[src/rtl/addseq_if.sv]
// Requester and adder-slice signal bundle for addseq_ctrl.
// The optional sub request bit exists only when SUBTRACT_EN is defined.
interface addseq_if #(
    parameter int unsigned WORDS = 4
);
    localparam int unsigned W = 4 * WORDS;

    logic         start;
    logic [W-1:0] op_a;
    logic [W-1:0] op_b;
    logic         cin;
`ifdef SUBTRACT_EN
    logic         sub;
`endif
    logic         busy;
    logic         done;
    logic [W-1:0] sum;
    logic         cout;
    logic         ovf;
    logic [3:0]   fa_a;
    logic [3:0]   fa_b;
    logic         fa_cin;
    logic [3:0]   fa_sum;
    logic         fa_cout;

    // Sequencer side: consumes requests and adder results, drives status and slice operands
    modport slave (
        input  start, op_a, op_b, cin,
`ifdef SUBTRACT_EN
        input  sub,
`endif
        input  fa_sum, fa_cout,
        output busy, done, sum, cout, ovf, fa_a, fa_b, fa_cin
    );

    modport master (
        output start, op_a, op_b, cin,
`ifdef SUBTRACT_EN
        output sub,
`endif
        output fa_sum, fa_cout,
        input  busy, done, sum, cout, ovf, fa_a, fa_b, fa_cin
    );
endinterface

[src/rtl/addseq_ctrl.sv]
// Nibble-serial adder sequencer: time-shares one external 4-bit adder slice, LSB nibble first.
// Define SUBTRACT_EN to add the sub request bit (A - B via inverted B and forced carry-in).
module addseq_ctrl #(
    parameter int unsigned WORDS = 4
) (
    input  logic     clk,
    input  logic     rst_n,
    addseq_if.slave  bus
);
    localparam int unsigned W  = 4 * WORDS;
    localparam int unsigned IW = (WORDS > 1) ? $clog2(WORDS) : 1;

    typedef enum logic [1:0] {
        IDLE = 2'd0,
        RUN  = 2'd1,
        DONE = 2'd2
    } state_t;

    state_t                  state_q, state_d;
    logic [IW-1:0]           idx_q, idx_d;
    logic [WORDS-1:0][3:0]   a_q, a_d;
    logic [WORDS-1:0][3:0]   b_q, b_d;
    logic                    c_q, c_d;
    logic [WORDS-1:0][3:0]   sum_q, sum_d;
    logic                    cout_q, cout_d;
    logic                    ovf_q, ovf_d;
    logic                    busy_q, done_q;
    logic [3:0]              fa_a_c, fa_b_c;
    logic                    fa_cin_c;
    logic                    last_c;

    assign last_c = (idx_q == IW'(WORDS - 1));

    // State register plus latched operands, running carry and result
    always_ff @(posedge clk or negedge rst_n) begin
        if (!rst_n) begin
            state_q <= IDLE;
            idx_q   <= '0;
            a_q     <= '0;
            b_q     <= '0;
            c_q     <= 1'b0;
            sum_q   <= '0;
            cout_q  <= 1'b0;
            ovf_q   <= 1'b0;
            busy_q  <= 1'b0;
            done_q  <= 1'b0;
        end else begin
            state_q <= state_d;
            idx_q   <= idx_d;
            a_q     <= a_d;
            b_q     <= b_d;
            c_q     <= c_d;
            sum_q   <= sum_d;
            cout_q  <= cout_d;
            ovf_q   <= ovf_d;
            busy_q  <= (state_d == RUN);
            done_q  <= (state_d == DONE);
        end
    end

    // Next state, operand capture and one nibble of the result per RUN cycle
    always_comb begin
        state_d  = state_q;
        idx_d    = idx_q;
        a_d      = a_q;
        b_d      = b_q;
        c_d      = c_q;
        sum_d    = sum_q;
        cout_d   = cout_q;
        ovf_d    = ovf_q;
        fa_a_c   = 4'h0;
        fa_b_c   = 4'h0;
        fa_cin_c = 1'b0;

        unique case (state_q)
            IDLE, DONE: begin
                if (bus.start) begin
                    state_d = RUN;
                    idx_d   = '0;
                    a_d     = bus.op_a;
                    sum_d   = '0;
`ifdef SUBTRACT_EN
                    if (bus.sub) begin
                        b_d = ~bus.op_b;
                        c_d = 1'b1;
                    end else begin
                        b_d = bus.op_b;
                        c_d = bus.cin;
                    end
`else
                    b_d     = bus.op_b;
                    c_d     = bus.cin;
`endif
                end else begin
                    state_d = IDLE;
                end
            end
            RUN: begin
                fa_a_c        = a_q[idx_q];
                fa_b_c        = b_q[idx_q];
                fa_cin_c      = c_q;
                sum_d[idx_q]  = bus.fa_sum;
                c_d           = bus.fa_cout;
                idx_d         = idx_q + IW'(1);
                if (last_c) begin
                    state_d = DONE;
                    idx_d   = '0;
                    cout_d  = bus.fa_cout;
                    ovf_d   = (a_q[WORDS-1][3] == b_q[WORDS-1][3]) &&
                              (bus.fa_sum[3] != a_q[WORDS-1][3]);
                end
            end
            default: state_d = IDLE;
        endcase
    end

    assign bus.busy   = busy_q;
    assign bus.done   = done_q;
    assign bus.sum    = sum_q;
    assign bus.cout   = cout_q;
    assign bus.ovf    = ovf_q;
    assign bus.fa_a   = fa_a_c;
    assign bus.fa_b   = fa_b_c;
    assign bus.fa_cin = fa_cin_c;
endmodule

[src/flat_wrapper.sv]
// flat-port wrapper written by rule: the top's interface ports become plain ports
module addseq_ctrl_flat 
#(
    parameter int unsigned WORDS = 4
)
  (clk, rst_n, bus_start, bus_op_a, bus_op_b, bus_cin, bus_fa_sum, bus_fa_cout, bus_busy, bus_done, bus_sum, bus_cout, bus_ovf, bus_fa_a, bus_fa_b, bus_fa_cin);
  addseq_if #(.WORDS(WORDS)) bus_i ();
  input  logic clk;
  input  logic rst_n;
  input wire logic [$bits(bus_i.start)-1:0] bus_start;
  input wire logic [$bits(bus_i.op_a)-1:0] bus_op_a;
  input wire logic [$bits(bus_i.op_b)-1:0] bus_op_b;
  input wire logic [$bits(bus_i.cin)-1:0] bus_cin;
  input wire logic [$bits(bus_i.fa_sum)-1:0] bus_fa_sum;
  input wire logic [$bits(bus_i.fa_cout)-1:0] bus_fa_cout;
  output wire logic [$bits(bus_i.busy)-1:0] bus_busy;
  output wire logic [$bits(bus_i.done)-1:0] bus_done;
  output wire logic [$bits(bus_i.sum)-1:0] bus_sum;
  output wire logic [$bits(bus_i.cout)-1:0] bus_cout;
  output wire logic [$bits(bus_i.ovf)-1:0] bus_ovf;
  output wire logic [$bits(bus_i.fa_a)-1:0] bus_fa_a;
  output wire logic [$bits(bus_i.fa_b)-1:0] bus_fa_b;
  output wire logic [$bits(bus_i.fa_cin)-1:0] bus_fa_cin;
  assign bus_i.start = bus_start;
  assign bus_i.op_a = bus_op_a;
  assign bus_i.op_b = bus_op_b;
  assign bus_i.cin = bus_cin;
  assign bus_i.fa_sum = bus_fa_sum;
  assign bus_i.fa_cout = bus_fa_cout;
  assign bus_busy = bus_i.busy;
  assign bus_done = bus_i.done;
  assign bus_sum = bus_i.sum;
  assign bus_cout = bus_i.cout;
  assign bus_ovf = bus_i.ovf;
  assign bus_fa_a = bus_i.fa_a;
  assign bus_fa_b = bus_i.fa_b;
  assign bus_fa_cin = bus_i.fa_cin;
  addseq_ctrl #(.WORDS(WORDS)) u_core (.clk(clk), .rst_n(rst_n), .bus(bus_i));
endmodule
[config.mk]
export PLATFORM = asap7
export DESIGN_NAME = addseq_ctrl_flat
export DESIGN_NICKNAME = d
export VERILOG_FILES = /design/src/rtl/addseq_if.sv /design/src/rtl/addseq_ctrl.sv /design/src/flat_wrapper.sv
export SDC_FILE = /design/constraint.sdc
export NUM_CORES = 1
export LEC_CHECK = 0
export BUFFER_PORTS_ARGS = -buffer_cell BUFx2_ASAP7_75t_R
export CORE_MARGIN = 1
export CORE_UTILIZATION = 35
export CORNER = BC
export DETAILED_ROUTE_END_ITERATION = 7
export SYNTH_ARGS = -nofsm -noshare
export SYNTH_HDL_FRONTEND = slang
export SYNTH_SLANG_ARGS = --single-unit
export TNS_END_PERCENT = 50
[constraint.sdc]
# times in ps, capacitances in fF
create_clock -name clk -period 170 [get_ports clk]
set_input_delay 17 -clock clk [delete_from_list [all_inputs] [get_ports clk]]
set_output_delay 17 -clock clk [all_outputs]
set_load 1 [all_outputs]
; After elaboration in Yosys (flattened, before gate mapping)
; Index checks and enable logic that the tools add are counted.
[word_totals]
ff_bits = 57
out_inout_bits = 29
[classes]
n_reduce_logical = 8
n_mux = 20
add_sub_neg = 1
eq_ne = 8
magnitude_cmp = 2
[ops]
columns = cell, count
row1 = one-hot mux 16 bit (2 select lines), 1
row2 = two-way mux 4 bit, 5
row3 = binary-select mux 4 bit (select 2 bit), 2
row4 = bitwise mux 16 bit, 1
row5 = two-way mux 16 bit, 1
row6 = demux 4 bit (select 2 bit), 1
row7 = one-hot mux 2 bit (2 select lines), 2
row8 = equality test 2 bit (second input constant), 3
row9 = two-way mux 2 bit, 3
row10 = AND reduction 2 bit, 3
row11 = equality test 2 x 1 -> 1 bit (second input constant), 2
row12 = less-than comparator 2 x 3 -> 1 bit (second input constant), 1
row13 = two-way mux 1 bit, 3
row14 = adder 2 x 1 -> 2 bit (second input constant), 1
row15 = greater-or-equal comparator 2 x 1 -> 1 bit (second input constant), 1
row16 = logical AND 1 bit, 2
row17 = logical NOT 2 bit, 1
row18 = inequality test 2 bit (second input constant), 1
row19 = one-hot mux 1 bit (2 select lines), 1
row20 = nonzero test 2 bit, 1
row21 = OR reduction 2 bit, 1
row22 = equality test 1 bit, 1
row23 = inequality test 1 bit, 1

; Depth between registers and ports, before layout
; Gate-level depths: netlist of run 1.
[logic_depth]
word_depth = 6
ltp_mapped = 6

; Least setup slack after synthesis of run 1
; Ideal clock, no wire load.
[synth_path]
path_kind = reg-to-reg
start = register u_core.bus.busy (netlist name)
end = register u_core.sum_q, in the netlist u_core.bus.sum[3]
period_less_slack_ps = 150.2
path_buffers = 1
setup_ps = 14.7
path_stages_with_launch = 5
slack_ps = 19.8
arrival_ps = 135.5
path_cell_list = DFFASRHQNx1 > INVx1 > BUFx3 > AND5x1 > AO21x1
[synth_lines]
columns = item, line_no
row1 = to (signal assigned), addseq_ctrl.sv:53  ; sum_q <= sum_d;
row2 = to (decl), addseq_ctrl.sv:24  ; logic [WORDS-1:0][3:0] sum_q, sum_d;

; Final worst setup path of run 1
[layout_path]
start = register u_core.idx_q[1]
end = output bus_fa_a[1]
[layout_via]
elab_chain_len = 3
[layout_rtl]
columns = item, line_no
row1 = from (decl), addseq_ctrl.sv:20  ; logic [IW-1:0] idx_q, idx_d;
row2 = from (signal assigned), addseq_ctrl.sv:49  ; idx_q <= idx_d;
row3 = binary-select mux 4 bit (select 2 bit), addseq_ctrl.sv:99  ; fa_a_c = a_q[idx_q];
row4 = two-way mux 4 bit (implied by the code), addseq_ctrl.sv:99
row5 = two-way mux 4 bit, addseq_ctrl.sv:75  ; unique case (state_q)
row6 = to (decl), flat_wrapper.sv:21  ; output wire logic [$bits(bus_i.fa_a)-1:0] bus_fa_a;
; No other way between the ends. The select of a mux whose other input is x is not followed.

==> results of run 1 <==
-- timing repair --
item / CTS / global route
endpoints found under the setup margin: 11 / 11
hold buffers: 57 / 0
pin swaps: 1 / 1
gates resized for setup: 10 / 5
endpoints found under the hold margin: 58 / 0
-- cells in the mapped netlist --
master and number:
AND2x2 19, AND3x1 17, AND4x1 7, AND5x1 4, AO21x1 27, AO221x1 1
AO32x1 1, BUFx2 17, BUFx3 4, BUFx6f 3, DFFASRHQNx1 55, INVx1 40
INVx4 1, NAND2x1 32, NAND2x2 1, NOR2x1 1, NOR3x1 1, OA211x2 18
OA21x2 34, OR2x2 2, OR3x1 1, OR3x2 1, OR4x1 1, OR5x1 9
TIEHIx1 1
-- stage by stage --
step           hold WS, ps  util, %
6_report              1.91     48.4
5_1_grt              0.341     48.4
4_1_cts              0.790     48.3
3_5_place_dp          31.1     43.7
3_3_place_gp          30.9     43.7
2_1_floorplan       0.0965        -
-- kinds of logic after synthesis --
logic type | after synthesis | share of synthesized area, %
AOI/OAI and AO/OA | 81 | 19.5
other | 1 | 0.104
buffers and inverters | 65 | 9.20
DFF | 55 | 49.7
and+or+nand+nor | 96 | 21.5
-- state kept, by name (all words and copies together), names as in the netlist --
signal,flops
u_core.bus.sum,16
u_core.bus.ovf,1
u_core.idx_q,2
u_core.bus.cout,1
u_core.a_q,16
u_core.c_q,1
u_core.bus.done,1
u_core.bus.busy,1
u_core.b_q,16
-- where the power goes --
| part | switching [W] | leakage, nW | internal [W] | total (W) |
|---|---|---|---|---|
| Combinational | 0.000678 | 21.1 | 0.000831 | 0.00151 |
| Sequential | 0.000131 | 6.37 | 0.000798 | 0.000928 |
| Clock | 0.000154 | 0.810 | 0.000140 | 0.000294 |
| Total | 0.000963 | 28.3 | 0.00177 | 0.00273 |
-- worst max-delay path by stage --
stage	start	to	depth (start not counted)
2_1_floorplan	u_core.bus.busy$_DFF_PN0_	u_core.bus.sum[3]$_DFFE_PN0P_	4
3_3_place_gp	u_core.idx_q[1]$_DFFE_PN0P_	u_core.bus.ovf$_DFFE_PN0P_	5
3_5_place_dp	u_core.idx_q[1]$_DFFE_PN0P_	u_core.bus.ovf$_DFFE_PN0P_	5
4_1_cts	u_core.idx_q[1]$_DFFE_PN0P_	bus_fa_b[0]	5
5_1_grt	u_core.idx_q[1]$_DFFE_PN0P_	bus_fa_a[2]	5
6_report	u_core.idx_q[1]$_DFFE_PN0P_	bus_fa_a[1]	5
-- layer usage --
metal | up-vias | GRT usage [%] | routed length (µm)
M1 | 1308 | - | -
M4 | 47 | 2.25 | 68
M6 | 0 | 0 | 0
M7 | - | 0 | 0
M2 | 1780 | 15.3 | 361
M5 | 0 | 2.35 | 39
M3 | 165 | 13.6 | 451
-- layout by cell type, fill, tap and decap left out, types with 8 or more instances in the layout --
master       netlist  routed
AND2x2            19      18
AND3x1            17      17
AO21x1            27      27
BUFx2             17     121
BUFx3              4      12
BUFx6f             3       8
DFFASRHQNx1       55      55
INVx1             40      38
NAND2x1           32      31
OA211x2           18      18
OA21x2            34      34
OR5x1              9       9
TIEHIx1            1      55
-- worst reg2reg max path, delay by kind of cell (launching register included) --
kind	cells	stage delay [ps]
flip-flops	1	61
AO/OA/AOI/OAI	1	15
buffers and inverters	2	38
AND/OR/NAND/NOR	1	38
-- cell type report --
cell class / instances / area (µm²)
flip-flops and latches: 55 / 20.8
tie cells: 55 / 2.41
inverters: 41 / 1.87
multi-input cells: 177 / 17.4
clock buffers: 7 / 0.919
fillers: 630 / 60.8
well taps: 80 / 2.33
repair buffers: 142 / 11.2
clock inverters: 1 / 0.0729
==> results by group, run 1 <==
GRT
  • Grt ovf: 0
  • GRT Overall Usage: 6.81%
  • Global-route wire length before repair: 1470 µm
  • Largest net degree at the start of global routing: 33
  • Vias in the first global route: 3115

Synthesis
  • Post-synth top area cell: DFFASRHQNx1
  • Seq/Total Area, Yosys: between 40% and 50%
  • YS warnings: 1
  • Share of Yosys cell area claimed by the top area cell type: between 40% and 50%
  • Synth unique cells: 25
  • Gate Count Post-Synth: a little under 300
  • Top cells by area, synth: DFFASRHQNx1, OA21x2, NAND2x1, AO21x1, OA211x2
  • Synthesized cell area: 42.0 µm²
  • Synthesis-stage register bit count: 55
  • Syn_area_per_cell: 0.141 µm²

Routing
  • Routed WL per cell: 1.65 µm
  • Initial drt markers: 78
  • Vias: roughly 3.3k
  • Final ANT Viol Nets: 0
  • First-pass iteration count of the detailed router: 4
  • Residual DRC: 0
  • Final WL: ~920 µm
  • Vias/cell: ~6

Power
  • PD cells: 47900 mW/mm²
  • Total power: roughly 0.0027 W
  • Worst VDD drop: 16500 µV
  • Leak Pwr: 28.3 nW

Floorplan
  • Die area: 168 µm²
  • Starting density of the core: between 30% and 40%
  • Die W: 13.0 µm
  • Row count: 40
  • Core area: 118 µm²
  • Die height: 13.0 µm
  • # IOs: 70

Layout
  • Fin area: ~57 µm²
  • ANT cells: 0
  • Final std cells w/o fill: between 500 and 600
  • Layout cell share with drive strength beyond 1: 47.9%
  • # nets final: 518
  • Area growth syn-to-layout: 35.8%

STA
  • PnR worst setup slack: -36.0 ps
  • Final setup violating endpoints: 10
  • RSZ-0062 raised after global routing: true
  • Post-Route Skew: 2.51 ps
  • Fmax: 4850 MHz
  • Rel. slew slack: 76.5%
  • Slew of the pin with the lowest slew margin: 75.3 ps
  • Setup TNS: -302 ps
  • Final Critical Period: 206 ps
  • Final worst path period share: 121%
  • Slew Viols, Final: 0
  • Final-report hold violation count: 0

Place
  • Placed Cells: 493
  • DP HPWL: 674 µm
  • Placer Congestion: 0.550
  • PortBufs: 69
  • DP Worst Slack: 10.3 ps
  • Placed cell area: 51.4 µm²

Clock network
  • Clock Path Buffers: 2
  • H-tree levels: 2
  • CTS Root Cell: BUFx4
  • CTS tree: done
  • Worst-path clk slew: ~22 ps
  • Setup bufs post-CTS: 0
  • Worst-Skew Late Latency: approximately 44 ps
  • Clk sinks: 55
  • CTS Buf Count: 5

Worst setup path
  • CP delay by family, top: flip-flops
  • Reg2reg end: u_core.bus.ovf$_DFFE_PN0P_
  • Slowest cell on the critical path: DFFASRHQNx1
  • WP data arrival: about 190 ps
  • CP max stage delay: 48 ps
  • Reg2reg path depth: 4
  • Crit-path max FO: 32
  • Crit. End Element: output port
  • Crit-path cells: BUFx10 > NAND2x1 > OA211x2 > OA21x2 > BUFx2
  • FF-to-FF Start: u_core.bus.busy$_DFF_PN0_
  • Setup CP Type: flop to output port
  • Buf+Inv Stages, Crit Path: 2
  • R2R Setup Slk: slightly below 6 ps
  • CP required: between 150 and 200 ps
  • Crit path launch type: flop

Hold path
  • Worst min path class: input port to flop
  • Hold path endpoint: u_core.c_q$_DFFE_PN0P_
  • Worst Hold Launch: bus_fa_cout
  • Hold Crit Depth: 3

Run status
  • Run status: complete, but fails checks
  • Failing checks: negative setup slack

Run
  • Max-Cap Viols: 0
Note: power is estimated with default switching activity, not from simulation.
==> run 2, diff against run 1 <==
--- a/config.mk
+++ b/config.mk
@@ -7,9 +7,10 @@
 export LEC_CHECK = 0
 export BUFFER_PORTS_ARGS = -buffer_cell BUFx2_ASAP7_75t_R
 export CORE_MARGIN = 1
-export CORE_UTILIZATION = 35
+export CORE_UTILIZATION = 55
 export CORNER = BC
 export DETAILED_ROUTE_END_ITERATION = 7
+export PLACE_DENSITY = 0.79
 export SYNTH_ARGS = -nofsm -noshare
 export SYNTH_HDL_FRONTEND = slang
 export SYNTH_SLANG_ARGS = --single-unit
==> run 2 against run 1 <==
The run still ends with negative setup slack unresolved. Fmax decreased by 0.90%. Largest power group unchanged. Total power decreased by 2.2%. Non-clock buffer count increased by 3. Setup slack got worse by 1.9 ps. Largest cell class unchanged.
==> results by group, run 2 (same netlist as run 1, synthesis figures left out) <==
Routing
  • Initial drt markers: 53 (-32%)
  • Routed WL per cell: 1.62 µm (-1.6%)
  • Vias/cell: 6.32 (+6.9%)
  • Final WL: 883 µm (-4.0%)
  • Residual DRC: 0 (unchanged)
  • Final ANT Viol Nets: 0 (unchanged)
  • Vias: 3439 (+4.2%)
  • First-pass iteration count of the detailed router: 4 (unchanged)

Worst setup path
  • FF-to-FF Start: u_core.idx_q[0]$_DFFE_PN0P_
  • Crit. End Element: output port
  • Setup CP Type: flop to output port
  • Reg2reg end: u_core.bus.ovf$_DFFE_PN0P_
  • CP required: 153 ps (about the same)
  • Slowest cell on the critical path: DFFASRHQNx1
  • Reg2reg path depth: 5 (+1)
  • Crit-path cells: BUFx6f > NAND2x1 > OA211x2 > OA21x2 > BUFx2
  • WP data arrival: 191 ps (+2 ps)
  • Crit path launch type: flop
  • Crit-path max FO: 20 (-38%)
  • CP max stage delay: 55 ps (+7 ps)
  • Number of cells on the critical path: 5 (unchanged)
  • Buf+Inv Stages, Crit Path: 2 (unchanged)
  • R2R Setup Slk: -2 ps (-8 ps)
  • CP delay by family, top: flip-flops

Layout
  • Layout cell share with drive strength beyond 1: 48.1% (+0.22 points)
  • Fillers: 427 (-32%)
  • Area growth syn-to-layout: 33.9%
  • Commonest non-fill, non-tap cells in the layout: BUFx2, DFFASRHQNx1, TIEHIx1
  • ANT cells: 0 (unchanged)
  • # nets final: 521 (+0.58%)
  • Final std cells w/o fill: 544 (-2.5%)
  • Commonest non-fill, non-tap cell in the layout: BUFx2

Run status
  • Failing checks: negative setup slack
  • Run status: complete, but fails checks

GRT
  • Vias in the first global route: 3283 (+5.4%)
  • Global-route wire length before repair: 1440 µm (-2.4%)
  • Grt ovf: 0 (unchanged)
  • Largest net degree at the start of global routing: 29 (-12%)
  • GRT Overall Usage: 9.83% (+3.0 points)

STA
  • Final setup violating endpoints: 10 (unchanged)
  • Slew Viols, Final: 0 (unchanged)
  • Post-Route Skew: 3.95 ps (+1.43 ps)
  • Rel. slew slack: 82.3% (+5.8 points)
  • PnR worst setup slack: -37.9 ps (-1.87 ps)
  • Final-report hold violation count: 0 (unchanged)
  • Slew of the pin with the lowest slew margin: 56.6 ps (-18.7 ps)
  • Fmax: 4810 MHz (-0.90%)
  • RSZ-0062 raised after global routing: true
  • Final Critical Period: 208 ps (+1.87 ps)
  • Final worst path period share: 122% (+1.1 points)

Clock network
  • Clk sinks: 55 (unchanged)
  • Worst-Skew Late Latency: 42 ps (about the same)
  • Clock Path Buffers: 2 (unchanged)
  • CTS Buf Count: 5 (unchanged)
  • CTS Root Cell: BUFx2
  • Worst-path clk slew: 34 ps (+12 ps)
  • CTS tree: done
  • H-tree levels: 2 (unchanged)

Floorplan
  • Core area: 75.1 µm² (-36%)
  • Die height: 10.7 µm (-17%)
  • Die W: 10.7 µm (-17%)
  • # IOs: 70 (unchanged)
  • Row count: 32 (-20%)
  • Die area: 115 µm² (-31%)
  • Starting density of the core: 55.9% (+20 points)

Power
  • PD cells: 47500 mW/mm² (-0.78%)
  • Switch Pwr: 0.000952 W (-1.2%)
  • Sw frac: 35.6% (+0.38 points)
  • Total power: 0.00267 W (-2.2%)
  • Worst VDD drop: 13000 µV (-21%)
  • Clock share of power: 9.4% (-1.4 points)
  • Cell internal pwr: 0.00172 W (-2.8%)
  • Sequential Power Share: 34.9% (+0.9 points)
  • Combinational share of power: 55.7% (+0.5 points)
  • Leak Pwr: 27.7 nW (-2.1%)

Run
  • Max-Cap Viols: 0 (unchanged)

Hold path
  • Hold Crit Depth: 3 (unchanged)
  • Worst min path class: input port to flop
  • Hold path endpoint: u_core.bus.sum[15]$_DFFE_PN0P_
  • Worst Hold Launch: bus_fa_sum[3]

Place
  • DP Worst Slack: -0.594 ps (-10.9 ps)
  • DP HPWL: 618 µm (-8.2%)
  • Placer Congestion: 0.558 (+1.5%)
  • Placed Cells: 478 (-3.0%)
  • PortBufs: 69 (unchanged)
==> run 2: cell types whose count changed in the layout (fill, tap and decap cells not counted), sizes merged <==
cell	change
BUF	+3
INV	-1
==> run 2: power by group through the flow <==
| stage | Sequential [W] | Combinational (W) | Clock (W) |
|---|---|---|---|
| after floorplan | 0.000929 | 0.00116 | 0 |
| after global placement | 0.000944 | 0.00142 | 0 |
| after detailed placement | 0.000947 | 0.00143 | 0 |
| after CTS | 0.000929 | 0.00148 | 0.000254 |
| after global routing | 0.000944 | 0.00156 | 0.000266 |
| final | 0.000933 | 0.00149 | 0.000252 |
==> run 2: worst min-delay path: cells and delay by family <==
family / cells / cell delay, ps
buffers and inverters: 1 / 16
AND/OR/NAND/NOR: 1 / 14
AO/OA/AOI/OAI: 1 / 13
==> run 2: area by class of cell <==
type,instances,area [µm²],share of cell area [%]
multi-input cells,177,17.2,30.7
tie cells,55,2.41,4.28
well taps,64,1.87,3.32
clock buffers,7,0.773,1.37
repair buffers,145,11.2,19.9
flip-flops and latches,55,20.8,37.1
inverters,41,1.90,3.37
==> run 2: per-stage QoR <==
stage | setup TNS [ps] | utilization (%) | area (µm²) | hold slack (ps)
2_1_floorplan | 0 | - | 44.4 | 0.0965
3_3_place_gp | 0 | 67.8 | 50.9 | 25.8
3_5_place_dp | -1.02 | 67.8 | 50.9 | 25.3
4_1_cts | -288 | 74.6 | 56.0 | 0.310
5_1_grt | -349 | 74.8 | 56.2 | 1.41
6_report | -296 | 74.8 | 56.2 | 2.30
==> run 2: how the worst max path moves through the flow <==
stage                                            from                            end  slack, ps
after detailed placement  u_core.idx_q[0]$_DFFE_PN0P_                    bus_fa_b[1]       -0.6
after floorplan             u_core.bus.busy$_DFF_PN0_  u_core.bus.sum[3]$_DFFE_PN0P_         20
final                     u_core.idx_q[1]$_DFFE_PN0P_                    bus_fa_b[2]        -38
after CTS                 u_core.idx_q[1]$_DFFE_PN0P_                    bus_fa_b[2]        -35
after global routing      u_core.idx_q[1]$_DFFE_PN0P_                    bus_fa_b[2]        -43
after global placement    u_core.idx_q[0]$_DFFE_PN0P_                    bus_fa_b[1]          1
==> run 2: per-layer routing <==
layer	vias up	wire length (µm)	GRT usage, %
M7	-	0	0
M6	0	0	0
M5	0	37	2.80
M4	47	100	3.08
M3	251	466	21.8
M2	1828	279	20.3
M1	1313	-	-
==> run 2: what timing repair did <==
| item | CTS | global route |
|---|---|---|
| gates resized for setup | 4 | 6 |
| hold buffers | 57 | 1 |
| endpoints found under the hold margin | 54 | 1 |
| setup buffers | 1 | 0 |
| endpoints found under the setup margin | 9 | 12 |
==> run 3, diff against run 2 <==
--- a/config.mk
+++ b/config.mk
@@ -6,11 +6,13 @@
 export NUM_CORES = 1
 export LEC_CHECK = 0
 export BUFFER_PORTS_ARGS = -buffer_cell BUFx2_ASAP7_75t_R
+export CELL_PAD_IN_SITES_DETAIL_PLACEMENT = 1
+export CELL_PAD_IN_SITES_GLOBAL_PLACEMENT = 1
 export CORE_MARGIN = 1
-export CORE_UTILIZATION = 55
+export CORE_UTILIZATION = 44
 export CORNER = BC
 export DETAILED_ROUTE_END_ITERATION = 7
-export PLACE_DENSITY = 0.79
+export PLACE_DENSITY = 0.8
 export SYNTH_ARGS = -nofsm -noshare
 export SYNTH_HDL_FRONTEND = slang
 export SYNTH_SLANG_ARGS = --single-unit
==> run 3 against run 2 <==
The flow still finishes with violations (negative setup slack). Clock skew grew 0.73 ps. Setup slack better by 1.2 ps. Fmax is 0.58% higher. Final cell count increased by 1.7%. Clock-buffer cell count up 1. Sequential power about the same. Cell area rose by 1.9%. Total power grew 4.7%. Register-to-register slack better by 4 ps. Worst hold slack got worse by 0.82 ps. Clock power about the same. Critical path type unchanged.
==> results by group, run 3 (same netlist as run 1, synthesis figures left out) <==
STA
  • Slew of the pin with the lowest slew margin: 65.6 ps (+8.94 ps)
  • Final-report hold violation count: 0 (unchanged)
  • Rel. slew slack: 79.5% (-2.8 points)
  • Final Critical Period: 207 ps (-1.19 ps)
  • Final worst path period share: 122% (-0.70 points)
  • Fmax: 4840 MHz (+0.58%)
  • Slew Viols, Final: 0 (unchanged)
  • PnR worst setup slack: -36.7 ps (+1.19 ps)
  • RSZ-0062 raised after global routing: true
  • Post-Route Skew: 4.68 ps (+0.734 ps)
  • Final setup violating endpoints: 9 (-1)

Worst setup path
  • Crit-path max FO: 16 (-20%)
  • Crit. End Element: output port
  • Setup CP Type: flop to output port
  • Crit-path cells: BUFx6f > BUFx12f > NAND2x1 > OA211x2 > OA21x2 > BUFx3
  • Crit path launch type: flop
  • Reg2reg end: u_core.bus.ovf$_DFFE_PN0P_
  • CP max stage delay: 47 ps (-8 ps)
  • FF-to-FF Start: u_core.idx_q[0]$_DFFE_PN0P_
  • R2R Setup Slk: 2 ps (+4 ps)
  • Reg2reg path depth: 5 (unchanged)
  • WP data arrival: 190 ps (about the same)
  • Slowest cell on the critical path: DFFASRHQNx1
  • CP required: 153 ps (about the same)

Routing
  • First-pass iteration count of the detailed router: 3 (-1)
  • Vias/cell: 6.33 (+0.17%)
  • Routed WL per cell: 1.98 µm (+22%)
  • Initial drt markers: 42 (-21%)
  • Final ANT Viol Nets: 0 (unchanged)
  • Final WL: 1100 µm (+24%)
  • Residual DRC: 0 (unchanged)
  • Vias: 3502 (+1.8%)

Floorplan
  • Die W: 11.8 µm (+9.6%)
  • Starting density of the core: 45.7% (-10 points)
  • Die height: 11.8 µm (+9.6%)
  • Die area: 138 µm² (+20%)
  • Core area: 91.9 µm² (+22%)
  • # IOs: 70 (unchanged)
  • Row count: 35 (+9.4%)

Clock network
  • Clk sinks: 55 (unchanged)
  • Worst-path clk slew: 33 ps (about the same)
  • CTS tree: done
  • H-tree levels: 2 (unchanged)
  • CTS Buf Count: 5 (unchanged)
  • Clock Path Buffers: 2 (unchanged)
  • CTS Root Cell: BUFx2
  • Worst-Skew Late Latency: 43 ps (about the same)

Run status
  • Failing checks: negative setup slack
  • Run status: complete, but fails checks

Layout
  • # nets final: 523 (+0.38%)
  • ANT cells: 0 (unchanged)
  • Commonest non-fill, non-tap cell in the layout: BUFx2
  • Fillers: 729 (+71%)
  • Commonest non-fill, non-tap cells in the layout: BUFx2, DFFASRHQNx1, TIEHIx1
  • Layout cell share with drive strength beyond 1: 48.9% (+0.74 points)
  • Util after Layout: 62.3% (-12 points)
  • Area growth syn-to-layout: 36.4%

Hold path
  • Hold Crit Depth: 3 (unchanged)
  • Worst Hold Launch: bus_start
  • Hold path endpoint: u_core.a_q[14]$_DFFE_PN0P_
  • Worst min path class: input port to flop

Place
  • PortBufs: 69 (unchanged)
  • Placer Congestion: 0.540 (-3.3%)
  • DP Worst Slack: 0.130 ps (+0.724 ps)
  • DP HPWL: 702 µm (+14%)

GRT
  • Grt ovf: 0 (unchanged)
  • GRT Overall Usage: 9.85% (+0.027 points)
  • Global-route wire length before repair: 1730 µm (+20%)
  • Largest net degree at the start of global routing: 37 (+28%)
  • Vias in the first global route: 3443 (+4.9%)

Power
  • PD cells: 48800 mW/mm² (+2.7%)
  • Leak Pwr: 28.8 nW (+4.1%)
  • Worst VDD drop: 12000 µV (-8.1%)

Run
  • Max-Cap Viols: 0 (unchanged)
run 3: cell types whose count changed in the layout (fill, tap and decap cells not counted):
cell | previous run | this run
BUFx2 | 128 | 125
BUFx6f | 4 | 7
BUFx12f | 0 | 2
NAND2x1 | 32 | 30
NAND2x2 | 1 | 3
BUFx12 | 1 | 0
BUFx3 | 16 | 17
BUFx8 | 1 | 2
run 3: where the power goes:
part           switching (W)  leakage [nW]  internal [W]
Sequential          0.000135          6.37      0.000798
Clock               0.000152         0.565      0.000101
Combinational       0.000730          21.9      0.000882
run 3: critical path, delay by kind of cell (launching register included):
kind	cells	cell delay [ps]
AO/OA/AOI/OAI	2	43
buffers and inverters	3	46
flip-flops	1	47
AND/OR/NAND/NOR	1	8
run 3: worst max-delay path by stage:
stage,slack [ps],start,to,cells after the start
floorplan,20,u_core.bus.busy$_DFF_PN0_,u_core.bus.sum[3]$_DFFE_PN0P_,4
global placement,2,u_core.idx_q[0]$_DFFE_PN0P_,bus_fa_b[2],4
detailed placement,0.1,u_core.idx_q[0]$_DFFE_PN0P_,bus_fa_b[2],4
CTS,-36,u_core.idx_q[1]$_DFFE_PN0P_,bus_fa_b[1],6
global route,-41,u_core.idx_q[1]$_DFFE_PN0P_,bus_fa_b[1],6
finish,-37,u_core.idx_q[1]$_DFFE_PN0P_,bus_fa_a[0],6
run 3: through the flow:
stage          TNS, ps  instances  area [µm²]  power [W]  hold slack [ps]
6_report          -289        553        57.3    0.00280             1.48
5_1_grt           -340        553        57.3    0.00288            0.150
4_1_cts           -281        553        57.1    0.00277            0.606
3_5_place_dp         0        483        51.0    0.00238             25.5
3_3_place_gp         0        483        51.0    0.00236             25.1
2_1_floorplan        0        352        44.4    0.00209           0.0965
run 3: layout make-up:
class	instances	area, µm²	area share [%]
Tap cell	70	2.04	3.56
Inverter	41	1.90	3.31
Timing Repair Buffer	147	11.9	20.9
Tie cell	55	2.41	4.20
Sequential cell	55	20.8	36.4
Multi-Input combinational cell	177	17.4	30.3
Clock buffer	8	0.787	1.37
run 3: routing by layer:
layer	vias up	global-route usage [%]	routed length, µm
M1	1318	-	-
M7	-	0	0
M6	0	0	0
M5	0	2.69	40
M2	1888	20.1	369
M4	45	2.78	112
M3	251	22.2	575
run 3: repair_timing:
item,CTS,global route
cloned,2,0
resized for setup,23,7
endpoints found under the setup margin,11,12
endpoints found under the hold margin,56,0
pin swaps,3,3
hold buffers,58,0
setup buffers,2,0
